`src/rtl/pfe_pkg.sv`:
```
// Shared definitions for the prefetch fan-out engine: op field positions,
// saturating add and stats slice indexing.
package pfe_pkg;

   localparam int PFE_TO_DC_BIT   = 0;
   localparam int PFE_TO_L2_BIT   = 1;
   localparam int PFE_DEDUP_CNT_W = 16;

   function automatic int pipe_bits(input int npipe);
      return (npipe > 1) ? $clog2(npipe) : 1;
   endfunction

   // Bit offset of counter k of pipe p inside a packed per-pipe stats bus.
   function automatic int stat_lsb(input int pipe, input int k,
                                   input int stat_w, input int cnt_w);
      return pipe * stat_w + k * cnt_w;
   endfunction

   function automatic logic [31:0] sat_add(input logic [31:0] a,
                                           input logic [31:0] b,
                                           input int unsigned w);
      logic [32:0] sum;
      logic [32:0] lim;
      sum = {1'b0, a} + {1'b0, b};
      lim = (33'd1 << w) - 33'd1;
      return (sum > lim) ? lim[31:0] : sum[31:0];
   endfunction

endpackage

```
`src/rtl/pfe_chan_fifo.sv`:
```
// Per-channel skid FIFO with valid/retry output handshake and a registered
// full flag; push is ignored while full.
module pfe_chan_fifo #(
   parameter int OP_W  = 128,
   parameter int DEPTH = 2
) (
   input  logic            clk,
   input  logic            reset,
   input  logic            i_push,
   input  logic [OP_W-1:0] i_data,
   output logic            o_full,
   output logic            o_valid,
   input  logic            i_retry,
   output logic [OP_W-1:0] o_data
);

   localparam int PTR_W = $clog2(DEPTH);
   localparam int CNT_W = PTR_W + 1;

   logic [OP_W-1:0]  r_mem [DEPTH];
   logic [PTR_W-1:0] r_rd_ptr;
   logic [PTR_W-1:0] r_wr_ptr;
   logic [CNT_W-1:0] r_count;
   logic             w_push;
   logic             w_pop;

   assign o_full  = (r_count == CNT_W'(DEPTH));
   assign o_valid = (r_count != '0);
   assign o_data  = r_mem[r_rd_ptr];
   assign w_push  = i_push && !o_full;
   assign w_pop   = o_valid && !i_retry;

   always_ff @(posedge clk or posedge reset) begin
      if (reset) begin
         r_rd_ptr <= '0;
         r_wr_ptr <= '0;
         r_count  <= '0;
      end else begin
         if (w_push) r_wr_ptr <= r_wr_ptr + PTR_W'(1);
         if (w_pop)  r_rd_ptr <= r_rd_ptr + PTR_W'(1);
         case ({w_push, w_pop})
            2'b10:   r_count <= r_count + CNT_W'(1);
            2'b01:   r_count <= r_count - CNT_W'(1);
            default: r_count <= r_count;
         endcase
      end
   end

   // NOTE: storage is deliberately not reset; r_count gates o_valid, so a
   // stale entry is never presented downstream.
   always_ff @(posedge clk) begin
      if (w_push) r_mem[r_wr_ptr] <= i_data;
   end

endmodule

```
`src/rtl/pf_fanout_engine.sv`:
```
// Routes prefetch ops to per-pipe DC/L2 request FIFOs and aggregates per-pipe
// stats into saturating totals. Optional duplicate filter: PFE_DEDUP_EN.
module pf_fanout_engine
   import pfe_pkg::*;
#(
   parameter int  NPIPE   = 2,
   parameter int  OP_W    = 128,
   parameter int  SEL_LSB = 8,
   parameter int  DEPTH   = 2,
   parameter int  NCNT    = 7,
   parameter int  CNT_W   = 8,
   localparam int PIPE_B  = pipe_bits(NPIPE),
   localparam int STAT_W  = NCNT * CNT_W
) (
   input  logic                    clk,
   input  logic                    reset,
   input  logic                    pfgtopfe_op_valid,
   output logic                    pfgtopfe_op_retry,
   input  logic [OP_W-1:0]         pfgtopfe_op,
   output logic [NPIPE-1:0]        pftodc_req_valid,
   input  logic [NPIPE-1:0]        pftodc_req_retry,
   output logic [NPIPE*OP_W-1:0]   pftodc_req,
   output logic [NPIPE-1:0]        pftol2_req_valid,
   input  logic [NPIPE-1:0]        pftol2_req_retry,
   output logic [NPIPE*OP_W-1:0]   pftol2_req,
   input  logic [NPIPE*STAT_W-1:0] pfN_dcstats_in,
   input  logic [NPIPE*STAT_W-1:0] pfN_l2stats_in,
   output logic [STAT_W-1:0]       pf_dcstats,
   output logic [STAT_W-1:0]       pf_l2stats
`ifdef PFE_DEDUP_EN
   ,
   output logic [PFE_DEDUP_CNT_W-1:0] pfe_dedup_cnt
`endif
);

   logic [PIPE_B-1:0] w_sel;
   logic              w_to_dc;
   logic              w_to_l2;
   logic [NPIPE-1:0]  w_dc_full;
   logic [NPIPE-1:0]  w_l2_full;
   logic              w_tgt_full;
   logic              w_dup;
   logic              w_accept;
   logic              w_push_ok;
   logic [STAT_W-1:0] w_dc_sum;
   logic [STAT_W-1:0] w_l2_sum;
   logic [STAT_W-1:0] r_dcstats;
   logic [STAT_W-1:0] r_l2stats;

   if (NPIPE == 1) begin : g_sel_one
      assign w_sel = '0;
   end else begin : g_sel_many
      assign w_sel = pfgtopfe_op[SEL_LSB +: PIPE_B];
   end

   assign w_to_dc = pfgtopfe_op[PFE_TO_DC_BIT];
   assign w_to_l2 = pfgtopfe_op[PFE_TO_L2_BIT];

   // Full flags are registered, so retry never sees a same-cycle pop.
   assign w_tgt_full        = (w_to_dc && w_dc_full[w_sel]) || (w_to_l2 && w_l2_full[w_sel]);
   assign w_accept          = pfgtopfe_op_valid && (w_dup || !w_tgt_full);
   assign w_push_ok         = w_accept && !w_dup;
   assign pfgtopfe_op_retry = pfgtopfe_op_valid && !w_accept;

   for (genvar gi = 0; gi < NPIPE; gi++) begin : g_pipe
      logic w_dc_push;
      logic w_l2_push;

      assign w_dc_push = w_push_ok && w_to_dc && (w_sel == PIPE_B'(gi));
      assign w_l2_push = w_push_ok && w_to_l2 && (w_sel == PIPE_B'(gi));

      pfe_chan_fifo #(.OP_W(OP_W), .DEPTH(DEPTH)) u_dc_fifo (
         .clk     (clk),
         .reset   (reset),
         .i_push  (w_dc_push),
         .i_data  (pfgtopfe_op),
         .o_full  (w_dc_full[gi]),
         .o_valid (pftodc_req_valid[gi]),
         .i_retry (pftodc_req_retry[gi]),
         .o_data  (pftodc_req[gi*OP_W +: OP_W])
      );

      pfe_chan_fifo #(.OP_W(OP_W), .DEPTH(DEPTH)) u_l2_fifo (
         .clk     (clk),
         .reset   (reset),
         .i_push  (w_l2_push),
         .i_data  (pfgtopfe_op),
         .o_full  (w_l2_full[gi]),
         .o_valid (pftol2_req_valid[gi]),
         .i_retry (pftol2_req_retry[gi]),
         .o_data  (pftol2_req[gi*OP_W +: OP_W])
      );
   end

`ifdef PFE_DEDUP_EN
   localparam int KEY_W = OP_W - SEL_LSB;

   logic [KEY_W-1:0]           r_last_key [NPIPE];
   logic [NPIPE-1:0]           r_last_vld;
   logic [PFE_DEDUP_CNT_W-1:0] r_dedup_cnt;

   assign w_dup = pfgtopfe_op_valid && r_last_vld[w_sel] &&
                  (r_last_key[w_sel] == pfgtopfe_op[OP_W-1:SEL_LSB]);

   always_ff @(posedge clk or posedge reset) begin
      if (reset) begin
         r_last_vld  <= '0;
         r_dedup_cnt <= '0;
      end else begin
         if (w_accept) r_last_vld[w_sel] <= 1'b1;
         if (w_dup && (r_dedup_cnt != '1)) r_dedup_cnt <= r_dedup_cnt + PFE_DEDUP_CNT_W'(1);
      end
   end

   always_ff @(posedge clk) begin
      if (w_accept) r_last_key[w_sel] <= pfgtopfe_op[OP_W-1:SEL_LSB];
   end

   assign pfe_dedup_cnt = r_dedup_cnt;
`else
   assign w_dup = 1'b0;
`endif

   // Saturating at every step gives the same result as clamping the full
   // CNT_W+PIPE_B-bit sum, because all addends are non-negative.
   always_comb begin
      // NOTE: defaults first so every path assigns the sums and no latch forms.
      w_dc_sum = '0;
      w_l2_sum = '0;
      for (int k = 0; k < NCNT; k++) begin
         for (int i = 0; i < NPIPE; i++) begin
            w_dc_sum[k*CNT_W +: CNT_W] = CNT_W'(sat_add(
               32'(w_dc_sum[k*CNT_W +: CNT_W]),
               32'(pfN_dcstats_in[stat_lsb(i, k, STAT_W, CNT_W) +: CNT_W]), CNT_W));
            w_l2_sum[k*CNT_W +: CNT_W] = CNT_W'(sat_add(
               32'(w_l2_sum[k*CNT_W +: CNT_W]),
               32'(pfN_l2stats_in[stat_lsb(i, k, STAT_W, CNT_W) +: CNT_W]), CNT_W));
         end
      end
   end

   always_ff @(posedge clk or posedge reset) begin
      if (reset) begin
         r_dcstats <= '0;
         r_l2stats <= '0;
      end else begin
         r_dcstats <= w_dc_sum;
         r_l2stats <= w_l2_sum;
      end
   end

   assign pf_dcstats = r_dcstats;
   assign pf_l2stats = r_l2stats;

endmodule

```
`config.mk`:
```
export PLATFORM = asap7
export DESIGN_NAME = pf_fanout_engine
export DESIGN_NICKNAME = d
export VERILOG_FILES = /design/src/rtl/pfe_pkg.sv /design/src/rtl/pfe_chan_fifo.sv /design/src/rtl/pf_fanout_engine.sv
export SDC_FILE = /design/constraint.sdc
export NUM_CORES = 1
export LEC_CHECK = 0
export BUFFER_PORTS_ARGS = -buffer_cell BUFx2_ASAP7_75t_R
export CAP_MARGIN = 5
export CORE_MARGIN = 1.5
export CORE_UTILIZATION = 50
export CORNER = WC
export CTS_BUF_LIST = BUFx4_ASAP7_75t_R
export DETAILED_ROUTE_END_ITERATION = 12
export HOLD_SLACK_MARGIN = 12.0
export PLACE_DENSITY = 0.75
export SYNTH_ARGS = -nofsm -noshare
export SYNTH_HDL_FRONTEND = slang
export SYNTH_SLANG_ARGS = --single-unit
```
`constraint.sdc`:
```
# times in ps, capacitances in fF
create_clock -name clk -period 2030 [get_ports clk]
set_input_delay 203 -clock clk [delete_from_list [all_inputs] [get_ports clk]]
set_output_delay 203 -clock clk [all_outputs]
set_load 2 [all_outputs]
```
## After elaboration in Yosys (flattened, before gate mapping)

Memories as Yosys holds them, arrays and structs flattened.
Index checks and enable logic that the tools add are counted.

- RAM bits: 1,024
- Memories kept: 4
- Word-level logic and storage cells: 171
- Register bits: 128
- Input port bits: 359
- Output and inout port bits: 629

Memories:

| name | words | width | rd ports | clocked after memory_dff | write ports | line | RTL |
|---|---|---|---|---|---|---|---|
| g_pipe[0].u_dc_fifo.r_mem | 2 | 128 | 1 | 0 | 1 | pfe_chan_fifo.sv:20 | `logic [OP_W-1:0] r_mem [DEPTH];` |
| g_pipe[0].u_l2_fifo.r_mem | 2 | 128 | 1 | 0 | 1 | pfe_chan_fifo.sv:20 |  |
| g_pipe[1].u_dc_fifo.r_mem | 2 | 128 | 1 | 0 | 1 | pfe_chan_fifo.sv:20 |  |
| g_pipe[1].u_l2_fifo.r_mem | 2 | 128 | 1 | 0 | 1 | pfe_chan_fifo.sv:20 |  |

- $add $sub $neg: 30
- Eq/ne operators: 12
- Reductions and logical operators: 37
- Order comparisons: 29
- Muxes and demuxes: 44
- Bitwise logic cells: 1

Operator list:

| operator | number |
|---|---|
| $mux W8 | 28 |
| $add A8 B8 Y9 | 14 |
| $gt A9 B8 Y1 const B | 14 |
| $gt A8 B8 Y1 const B | 14 |
| $logic_and A1 B1 Y1 | 18 |
| $eq A2 B2 Y1 const B | 8 |
| $pmux W2 S2 | 4 |
| $reduce_bool A2 Y1 | 8 |
| $mux W1 | 12 |
| $logic_not A1 Y1 | 10 |
| $add A1 B1 Y1 const B | 8 |
| $add A2 B1 Y2 const B | 4 |
| $eq A2 B1 Y1 const B | 4 |
| $sub A2 B1 Y2 const B | 4 |
| $lt A1 B2 Y1 const B | 1 |
| $logic_or A1 B1 Y1 | 1 |
| $not A1 Y1 | 1 |

## Longest topological paths before layout

Gate-level depths: netlist of run 1.

- Depth in word-level cells: 12
- Gate-level depth with buffers: 9
- Depth with buffers taken out: 8

## Cells and area by module

A second synthesis of run 1 with hierarchy kept.

- Cells, all modules: 6,022
- Area total of the unflattened synthesis: 796.345 um^2

By module, submodules not included:

| module | area each (um^2) | cells each | instances | sequential area each (um^2) |
|---|---|---|---|---|
| pfe_chan_fifo | 166.314 | 1,267 | 4 | 76.166 |
| pf_fanout_engine | 131.089 | 954 | 1 | 42.457 |

## Worst setup path after synthesis of run 1

No wires, ideal clock.

- Path type: input to register
- From: input pfgtopfe_op[8]
- To: memory g_pipe[0].u_dc_fifo.r_mem[0][100]
- Slack: 1,451.7 ps
- Setup time: 28.2 ps
- Arrival: 550.1 ps
- Stages on the path: 9
- Path buffers: 4
- Path through: BUFx3 > AND3x1 > OA21x2 > OR5x1 > BUFx3 > BUFx6f > BUFx6f > NAND2x1 > OA21x2

- Longest elaborated chain between the ends: 11

Ends and longest elaborated chain:

| what | line | RTL |
|---|---|---|
| start: declaration | pf_fanout_engine.sv:19 | `input logic [OP_W-1:0] pfgtopfe_op,` |
| $mux W1 (implied by the code) (2 in a row) | pf_fanout_engine.sv:60 | `assign w_tgt_full = (w_to_dc && w_dc_full[w_sel]) \|\| (w_to_l2 && w_l2_full[w_sel]);` |
| $logic_and A1 B1 Y1 | pf_fanout_engine.sv:60 |  |
| $logic_or A1 B1 Y1 | pf_fanout_engine.sv:60 |  |
| $logic_not A1 Y1 | pf_fanout_engine.sv:61 | `assign w_accept = pfgtopfe_op_valid && (w_dup \|\| !w_tgt_full);` |
| $logic_and A1 B1 Y1 | pf_fanout_engine.sv:61 |  |
| $logic_and A1 B1 Y1 | pf_fanout_engine.sv:69 | `assign w_dc_push = w_push_ok && w_to_dc && (w_sel == PIPE_B'(gi));` |
| $logic_and A1 B1 Y1 * | pf_fanout_engine.sv:69 |  |
| $logic_and A1 B1 Y1 * | pfe_chan_fifo.sv:30 | `assign w_push = i_push && !o_full;` |
| $mux W1 * | pfe_chan_fifo.sv:52 | `if (w_push) r_mem[r_wr_ptr] <= i_data;` |
| $mux W1 (implied by the code) * | pfe_chan_fifo.sv:52 |  |
| end: declaration | pfe_chan_fifo.sv:20 |  |

Every way passes the cells marked *; elsewhere a longest branch is shown, timed or not. The select of a mux whose other input is x is not followed.

## Worst setup path after layout of run 1

- From: register g_pipe[0].u_dc_fifo.r_rd_ptr
- To: output pftodc_req[76]

- Longest elaborated chain between the ends: 1

Ends and longest elaborated chain:

| what | line | RTL |
|---|---|---|
| start: declaration | pfe_chan_fifo.sv:21 | `logic [PTR_W-1:0] r_rd_ptr;` |
| start signal: assignment | pfe_chan_fifo.sv:40 | `if (w_pop) r_rd_ptr <= r_rd_ptr + PTR_W'(1);` |
| $mem_v2 Z2 W128 | -- |  |
| end: declaration | pf_fanout_engine.sv:22 | `output logic [NPIPE*OP_W-1:0] pftodc_req,` |

No other way between the ends.

==> results of run 1 <==
==> report_power, final <==
group / switching [mW] / total (mW) / internal (mW)
combinational: 0.638 / 1.38 / 0.740
clock: 0.189 / 0.401 / 0.212
sequential: 0.162 / 1.14 / 0.977
==> cells in the mapped netlist, types with 58 or more instances <==
| cell type | n | share of area [%] |
|---|---|---|
| NOR2x1 | 381 | 4.3 |
| DFFASRHQNx1 | 128 | 6.3 |
| XNOR2x2 | 106 | 2.2 |
| MAJx2 | 83 | 1.4 |
| NAND2x1 | 927 | 11 |
| AO21x1 | 683 | 7.8 |
| OA21x2 | 976 | 13 |
| XOR2x2 | 58 | 1.2 |
| BUFx2 | 257 | 2.4 |
| INVx1 | 666 | 3.8 |
| DFFHQNx1 | 1024 | 39 |
| OR2x2 | 153 | 1.7 |
| AND2x2 | 274 | 3.1 |
| BUFx3 | 66 | 0.75 |
==> worst max-delay path: stages, from the launching register on <==
cell	delay [ps]
DFFASRHQNx1	156
BUFx5	137
BUFx5	111
BUFx3	120
OA21x2	67
BUFx2	33
==> worst min path at each step <==
stage,to,startpoint,slack (ps)
after floorplan,g_pipe[0].u_dc_fifo.r_mem[1][0],g_pipe[0].u_dc_fifo.r_mem[1][0],73
after global placement,g_pipe[1].u_l2_fifo.r_mem[1][1],g_pipe[1].u_l2_fifo.r_mem[1][1],75
after detailed placement,g_pipe[1].u_l2_fifo.r_mem[1][8],g_pipe[1].u_l2_fifo.r_mem[1][8],76
after CTS,g_pipe[0].u_l2_fifo.r_count[1],pftol2_req_retry[0],21
after global routing,g_pipe[1].u_l2_fifo.r_count[1],pftol2_req_retry[1],14
final,g_pipe[1].u_l2_fifo.r_count[1],pftol2_req_retry[1],47
==> stage by stage <==
stage	instance area, um^2	utilization, %	setup slack (ps)	hold WS, ps	cells
after global placement	836	54.9	1081	75.1	7119
after floorplan	775	-	1219	72.8	6060
after CTS	870	57.1	921	21.3	7456
after global routing	870	57.1	861	14.0	7458
after detailed placement	836	54.9	1066	75.5	7119
final	870	57.1	924	47.5	7458
==> area by class of cell <==
type,count,share of cell area [%]
clock inverter,32,0.248
tie,128,0.644
clock buffer,305,3.58
sequential,1152,39.9
multi-input combinational,3765,42.0
timing repair buffer,1048,9.03
tap,361,1.21
inverter,667,3.36
==> cells by family after synthesis <==
group	Yosys count	synth area share, %
and+or+nand+nor	1765	20.1
AOI/OAI and AO/OA	1739	22.2
DFF	1152	45.1
buffers and inverters	1015	7.42
xor gates and xnor gates	164	3.42
adders and majority gates	97	1.79
other	1	0.00568
==> routing by layer <==
layer | global-route usage (%) | routed length [um]
M7 | 0 | 0
M6 | 0 | 0
M5 | 3.59 | 853
M4 | 6.44 | 2660
M3 | 25.3 | 9070
M2 | 26.1 | 6570
==> registers in the layout, indices dropped and copies added, names as in the netlist <==
signal / flops
g_pipe.u_dc_fifo.r_mem: 512
g_pipe.u_l2_fifo.r_count: 4
pf_l2stats: 56
g_pipe.u_l2_fifo.r_mem: 512
g_pipe.u_dc_fifo.r_count: 4
pf_dcstats: 56
g_pipe.u_dc_fifo.r_wr_ptr: 2
g_pipe.u_l2_fifo.r_rd_ptr: 2
g_pipe.u_dc_fifo.r_rd_ptr: 2
g_pipe.u_l2_fifo.r_wr_ptr: 2
==> timing repair <==
| item | CTS | global route |
|---|---|---|
| endpoints found under the hold margin | 0 | 4 |
| setup endpoints to repair | 0 | 0 |
| hold buffers | 0 | 2 |
| setup buffers | 0 | 0 |
==> results by group, run 1 <==
Pwr
  – Peak VDD IR: 1.08 mV
  – Power Density: 3370 mW/mm^2
  – Pleak: 9280 nW
  – Overall power: 2.93 mW

Setup path
  – Worst EP required: 1827 ps
  – R2R depth: 8
  – Worst setup path endpoint: pftodc_req[76]
  – R2R Setup Slk: 1173 ps
  – Kind of critical path: register to output pin
  – FF-to-FF End: g_pipe[0].u_dc_fifo.r_mem[0][77]
  – Worst setup EP type: output pin
  – CP Max Fanout: 73
  – Startpoint class of the critical path: register
  – Reg-to-reg startpoint: g_pipe[0].u_l2_fifo.r_count[1]
  – Crit. Startpoint: g_pipe[0].u_dc_fifo.r_rd_ptr
  – Critical path data arrival time: 903 ps

CTS
  – H-tree depth: 4
  – Clock Root Buffer: BUFx4
  – CTS Buffer Depth: 3
  – CTS-repair resized insts: 0
  – Clock Latency Late Sink: 195 ps
  – Clock slew at reported path FFs: 29 ps
  – Clock sinks: 1,152
  – CTS tree: done
  – Total CTS buffers: 199

Synth
  – Sequential element share of the synthesized area: 45.1%
  – Mean post-synth cell area: 0.130 um^2
  – Top_reg_cell synth: DFFHQNx1
  – Gate count of the mapped netlist: 5,933
  – Synth Cell Area: 770 um^2
  – Synth Warn #: 1
  – Synth Register Bits: 1,152
  – Count of cell types in the netlist: 36
  – Async SR Flop Fraction: 11.1%

Floorplan
  – IO Count: 988
  – Die ar.: 0.00178 mm^2
  – Core Area: 0.00152 mm^2
  – Row count: 144
  – Die width: 42.2 um
  – Initial Util: 50.5%
  – Die Y-Extent: 42.2 um

Global route
  – Vias in the first global route: 48,300
  – First-pass GRT wire length: 28.2 mm
  – Gr ovfl total: 0
  – Total GRT Usage: 12.5%
  – Largest net degree at the start of global routing: 82

Drt
  – Routed vias/inst: 7.19
  – Via count: 53,600
  – Iteration-0 DRC Markers: 966
  – Drt drc: 0
  – WL final: 19.2 mm
  – Routed length per instance: 2.57 um
  – Drt pass-1 iters: 4
  – Detail Route Antenna Nets: 0

Finish
  – Area of the multi-input gates: 365 um^2
  – Commonest non-fill, non-tap cells in the layout: DFFHQNx1, BUFx2, OA21x2
  – Final nets: 7,334
  – Area Overhead vs Synth: 13.0%
  – Antenna cells: 0
  – Most common cell after layout, fill and taps aside: DFFHQNx1
  – Layout cell share with drive strength beyond 1: 43.2%
  – Fillers: 8,052
  – FF+latch area: 347 um^2

Place
  – I/O Buffers: 987
  – Detail Placement HPWL: 14.4 mm
  – GPL Wtd Cong: 0.621

STA
  – Max Freq: 904 MHz
  – Least-Margin Pin Slew: 319 ps
  – Post-layout min period: 1106 ps
  – Final hold violations: 0
  – Worst slew margin: 0.172%
  – Final setup violation count: 0
  – Crit share post-route: 54.5%
  – Worst Skew: 16.1 ps
  – RSZ-0062 raised after global routing: false
  – Fin. max-slew vios: 0
  – Setup_tns: 0 ps

Min path
  – Hold depth: 2
  – Hold Crit Class: input pin to register

Job
  – Max Cap Viol: 0

Run status
  – Status: finished, final reports clean
(Power assumes the default switching activity.)
==> run 2, diff against run 1 <==
- PLACE_DENSITY: 0.75 -> 0.78
- clock period: 2030 -> 930 ps (I/O delays scaled with it)
==> results by group, run 2 (synthesized netlist as in run 1, its figures left out) <==
Setup path
  – CP peak stage delay: 156 ps
  – Crit-path cells: BUFx6f, BUFx5, NAND2x1, OA21x2, BUFx2
  – Worst EP required: 837 ps
  – CP Max Fanout: 71
  – CP bufs+invs: 3
  – Slowest cell on the critical path: DFFASRHQNx1
  – Kind of critical path: register to output pin
  – Startpoint class of the critical path: register
  – CP delay by family, top: buffers and inverters
  – Worst setup EP type: output pin
  – Critical path data arrival time: 716 ps

Floorplan
  – Die width: 42.2 um
  – Core Area: 0.00152 mm^2
  – Row count: 144
  – Die Y-Extent: 42.2 um
  – Initial Util: 50.5%
  – Die ar.: 0.00178 mm^2
  – IO Count: 988

Drt
  – Routed vias/inst: 7.20
  – Routed length per instance: 2.59 um
  – WL final: 22.5 mm
  – Drt pass-1 iters: 5
  – Drt drc: 0
  – Iteration-0 DRC Markers: 1,107
  – Via count: 62,500
  – Detail Route Antenna Nets: 0

Global route
  – Total GRT Usage: 14.3%
  – Largest net degree at the start of global routing: 86
  – Gr ovfl total: 0
  – Vias in the first global route: 56,300
  – First-pass GRT wire length: 32.4 mm

Place
  – Placed cell areas: 838 um^2
  – Worst slack, placed: 270 ps
  – Post-placement cell count: 7,140
  – GPL Wtd Cong: 0.613
  – I/O Buffers: 987
  – Detail Placement HPWL: 14.7 mm

STA
  – Worst slew margin: -8.98%
  – Final worst slack: 121 ps
  – Final setup violation count: 0
  – Least-Margin Pin Slew: 349 ps
  – Setup_tns: 0 ps
  – RSZ-0062 raised after global routing: false
  – Post-layout min period: 809 ps
  – Max Freq: 1240 MHz
  – Worst Skew: 16.6 ps
  – Final hold violations: 0
  – Fin. max-slew vios: 25
  – Crit share post-route: 86.9%
  – WHS: 37.0 ps

Finish
  – Most common cell after layout, fill and taps aside: BUFx2
  – Leading registers by flop count: g_pipe.u_dc_fifo.r_mem (512), g_pipe.u_l2_fifo.r_mem (512)
  – Layout cell share with drive strength beyond 1: 51.5%
  – Final nets: 8,547
  – Post-route cell area: 959 um^2
  – Antenna cells: 0
  – Commonest non-fill, non-tap cells in the layout: BUFx2, DFFHQNx1, OA21x2
  – Final non-filler cell total: 8,674
  – Area Overhead vs Synth: 24.6%

Pwr
  – Share of total power in the clock network: 13.3%
  – Sw Share: 34.2%
  – Internal power: 4.32 mW
  – Pleak: 10,500 nW
  – Comb pwr share: 48.7%
  – Peak VDD IR: 2.16 mV
  – Reg power frac: 37.9%
  – Power Density: 6860 mW/mm^2
  – NetSw: 2.25 mW

CTS
  – Clock sinks: 1,152
  – Hold buffers post-CTS: 1,133
  – H-tree depth: 4
  – CTS tree: done
  – Clock slew at reported path FFs: 28 ps
  – Setup bufs post-CTS: 0
  – Total CTS buffers: 200
  – CTS Buffer Depth: 3
  – Clock Latency Late Sink: 195 ps
  – Clock Root Buffer: BUFx4

Min path
  – Hold Crit Class: input pin to register

Run status
  – Status: finished, violations left
  – Failing checks: max-slew violations

Job
  – Max Cap Viol: 0
==> run 2: stage by stage <==
stage | power (mW) | util [%]
6_report | 6.58 | 62.9
5_1_grt | 6.80 | 62.9
4_1_cts | 6.56 | 62.6
3_5_place_dp | 5.56 | 55.0
3_3_place_gp | 5.53 | 55.0
2_1_floorplan | 4.76 | -
==> run 2: layer usage <==
metal / wire [um] / up-vias / GRT usage (%)
M4: 3310 / 1097 / 6.02
M2: 6930 / 33000 / 29.2
M1: - / 23200 / -
M5: 1120 / 16 / 4.08
M3: 11100 / 5151 / 30.3
M6: 13 / 0 / 0.0412
M7: 0 / - / 0
==> run 2: final cells by class <==
class                      count  area (um^2)
timing repair buffer        2260          168
clock buffer                 295         30.1
multi-input combinational   3765          365
tap                          361         10.5
sequential                  1152          347
fill                        6986          565
tie                          128         5.60
clock inverter                46         2.99
inverter                     667         29.2
==> run 2: final timing paths <==
| kind | cells after the start | endpoint | slack, ps | from |
|---|---|---|---|---|
| setup reg to reg | 7 | g_pipe[0].u_dc_fifo.r_mem[1][104] | 238 | g_pipe[1].u_dc_fifo.r_count[0] |
| setup / recovery | 5 | pftodc_req[149] | 121 | g_pipe[1].u_dc_fifo.r_rd_ptr |
| hold / removal | 6 | pf_l2stats[55] | 37 | pfN_l2stats_in[54] |
| max in group asynchronous | 7 | g_pipe[1].u_l2_fifo.r_count[0] | 768 | reset |
| hold reg to reg | 1 | g_pipe[1].u_l2_fifo.r_mem[1][1] | 75 | g_pipe[1].u_l2_fifo.r_mem[1][1] |
| min in group asynchronous | 7 | pf_dcstats[18] | 55 | reset |
==> run 2: power by group through the flow <==
stage | Combinational, mW | Sequential, mW | Clock [mW]
detailed placement | 3.03 | 2.53 | 0
floorplan | 2.27 | 2.49 | 0
global route | 3.35 | 2.53 | 0.922
finish | 3.21 | 2.50 | 0.877
CTS | 3.19 | 2.49 | 0.876
global placement | 3.01 | 2.53 | 0
==> run 2: worst reg2reg max path, stage by stage (launching register included) <==
cell         delay, ps
DFFASRHQNx1        136
AND3x1              49
OAI21x1             43
AND4x1              88
AND2x4             109
BUFx6f             158
AO21x1              60
BUFx2               27
==> run 3, diff against run 2 <==
- PLACE_DENSITY: 0.78 -> 0.77
==> results by group, run 3 (synthesized netlist as in run 1, its figures left out) <==
CTS
  – CTS tree: done
  – CTS Buffer Depth: 3
  – Clock sinks: 1,152
  – Total CTS buffers: 196
  – Clock Latency Late Sink: 198 ps
  – Hold buffers post-CTS: 1,188
  – Clock Root Buffer: BUFx4
  – Clock slew at reported path FFs: 30 ps
  – H-tree depth: 4
  – Setup bufs post-CTS: 0

STA
  – RSZ-0062 raised after global routing: false
  – Setup_tns: 0 ps
  – Post-layout min period: 761 ps
  – Final hold violations: 0
  – Fin. max-slew vios: 51
  – WHS: 41.5 ps
  – Worst Skew: 18.2 ps
  – Max Freq: 1310 MHz
  – Crit share post-route: 81.8%
  – Worst slew margin: -5.66%
  – Final setup violation count: 0
  – Least-Margin Pin Slew: 338 ps

Pwr
  – Power Density: 6820 mW/mm^2
  – Sw Share: 34.3%
  – Internal power: 4.31 mW
  – Overall power: 6.57 mW
  – Reg power frac: 38.0%
  – NetSw: 2.25 mW
  – Peak VDD IR: 2.60 mV
  – Share of total power in the clock network: 13.1%
  – Pleak: 10,500 nW
  – Comb pwr share: 48.8%

Setup path
  – Worst setup EP type: output pin
  – Critical path data arrival time: 668 ps
  – Worst EP required: 837 ps
  – Kind of critical path: register to output pin
  – Startpoint class of the critical path: register
  – Crit-path cells: BUFx5, NAND2x1, OA21x2, BUFx2
  – Slowest cell on the critical path: DFFASRHQNx1
  – CP peak stage delay: 172 ps
  – CP Max Fanout: 55

Finish
  – Layout cell share with drive strength beyond 1: 51.9%
  – Commonest non-fill, non-tap cells in the layout: BUFx2, DFFHQNx1, OA21x2
  – Leading registers by flop count: g_pipe.u_dc_fifo.r_mem (512), g_pipe.u_l2_fifo.r_mem (512)
  – Final Util: 63.2%
  – Final nets: 8,618
  – Most common cell after layout, fill and taps aside: BUFx2
  – Area Overhead vs Synth: 25.2%
  – Antenna cells: 0

Floorplan
  – Die Y-Extent: 42.2 um
  – IO Count: 988
  – Initial Util: 50.5%
  – Die width: 42.2 um
  – Die ar.: 0.00178 mm^2
  – Core Area: 0.00152 mm^2
  – Row count: 144

Place
  – I/O Buffers: 987
  – Detail Placement HPWL: 14.9 mm
  – GPL Wtd Cong: 0.616

Drt
  – Routed length per instance: 2.59 um
  – Via count: 62,500
  – Iteration-0 DRC Markers: 1,005
  – Routed vias/inst: 7.15
  – Drt pass-1 iters: 5
  – WL final: 22.6 mm
  – Drt drc: 0
  – Detail Route Antenna Nets: 0

Run status
  – Failing checks: max-slew violations
  – Status: finished, violations left

Min path
  – Hold Crit Class: input pin to register

Global route
  – Total GRT Usage: 14.4%
  – Largest net degree at the start of global routing: 85
  – Gr ovfl total: 0
  – First-pass GRT wire length: 32.4 mm
  – Vias in the first global route: 56,200

Job
  – Max Cap Viol: 0
-- run 3: final cells by class --
cell class	instances	area, um^2
Fill cell	6981	561
Tap cell	361	10.5
Clock inverter	50	3.95
Clock buffer	284	29.0
Inverter	667	29.2
Tie cell	128	5.60
Sequential cell	1152	347
Timing Repair Buffer	2335	173
Multi-Input combinational cell	3765	365
-- run 3: worst max-delay path: cells and delay by family (launching register included) --
kind	cells	cell delay, ps
AND/OR/NAND/NOR	1	53
buffers and inverters	2	142
flip-flops	1	172
AO/OA/AOI/OAI	1	44
-- run 3: per-layer routing --
| metal | wire [um] | vias up | global-route usage [%] |
|---|---|---|---|
| M1 | - | 23300 | - |
| M2 | 6980 | 33100 | 29.1 |
| M3 | 11300 | 4946 | 30.6 |
| M4 | 3230 | 1044 | 5.84 |
| M5 | 1070 | 18 | 4.25 |
| M6 | 8 | 2 | 0 |
| M7 | 4 | - | 0 |
-- run 3: path summary, 6_finish.rpt --
check,start,end,slack [ps],depth (start not counted)
min reg2reg,g_pipe[1].u_l2_fifo.r_mem[1][1],g_pipe[1].u_l2_fifo.r_mem[1][1],75,1
max reg2reg,g_pipe[1].u_dc_fifo.r_count[1],g_pipe[0].u_l2_fifo.r_mem[0][94],279,8
max,g_pipe[0].u_l2_fifo.r_rd_ptr,pftol2_req[74],169,4
min in group asynchronous,reset,pf_l2stats[32],48,7
max in group asynchronous,reset,pf_l2stats[27],778,7
min,pfN_dcstats_in[111],pf_dcstats[55],41,6
-- run 3: metrics by stage --
stage	cells	setup slack (ps)	cell area [um^2]
after floorplan	6060	229	775
after global placement	7158	270	839
after detailed placement	7158	258	839
after CTS	8680	155	959
after global routing	8742	125	964
final	8742	169	964
-- run 3: power groups by stage --
stage / sequential, mW / combinational (mW) / clock [mW]
2_1_floorplan: 2.49 / 2.27 / 0
3_5_place_dp: 2.54 / 3.03 / 0
6_report: 2.50 / 3.21 / 0.863
3_3_place_gp: 2.53 / 3.01 / 0
5_1_grt: 2.53 / 3.35 / 0.909
4_1_cts: 2.50 / 3.19 / 0.862
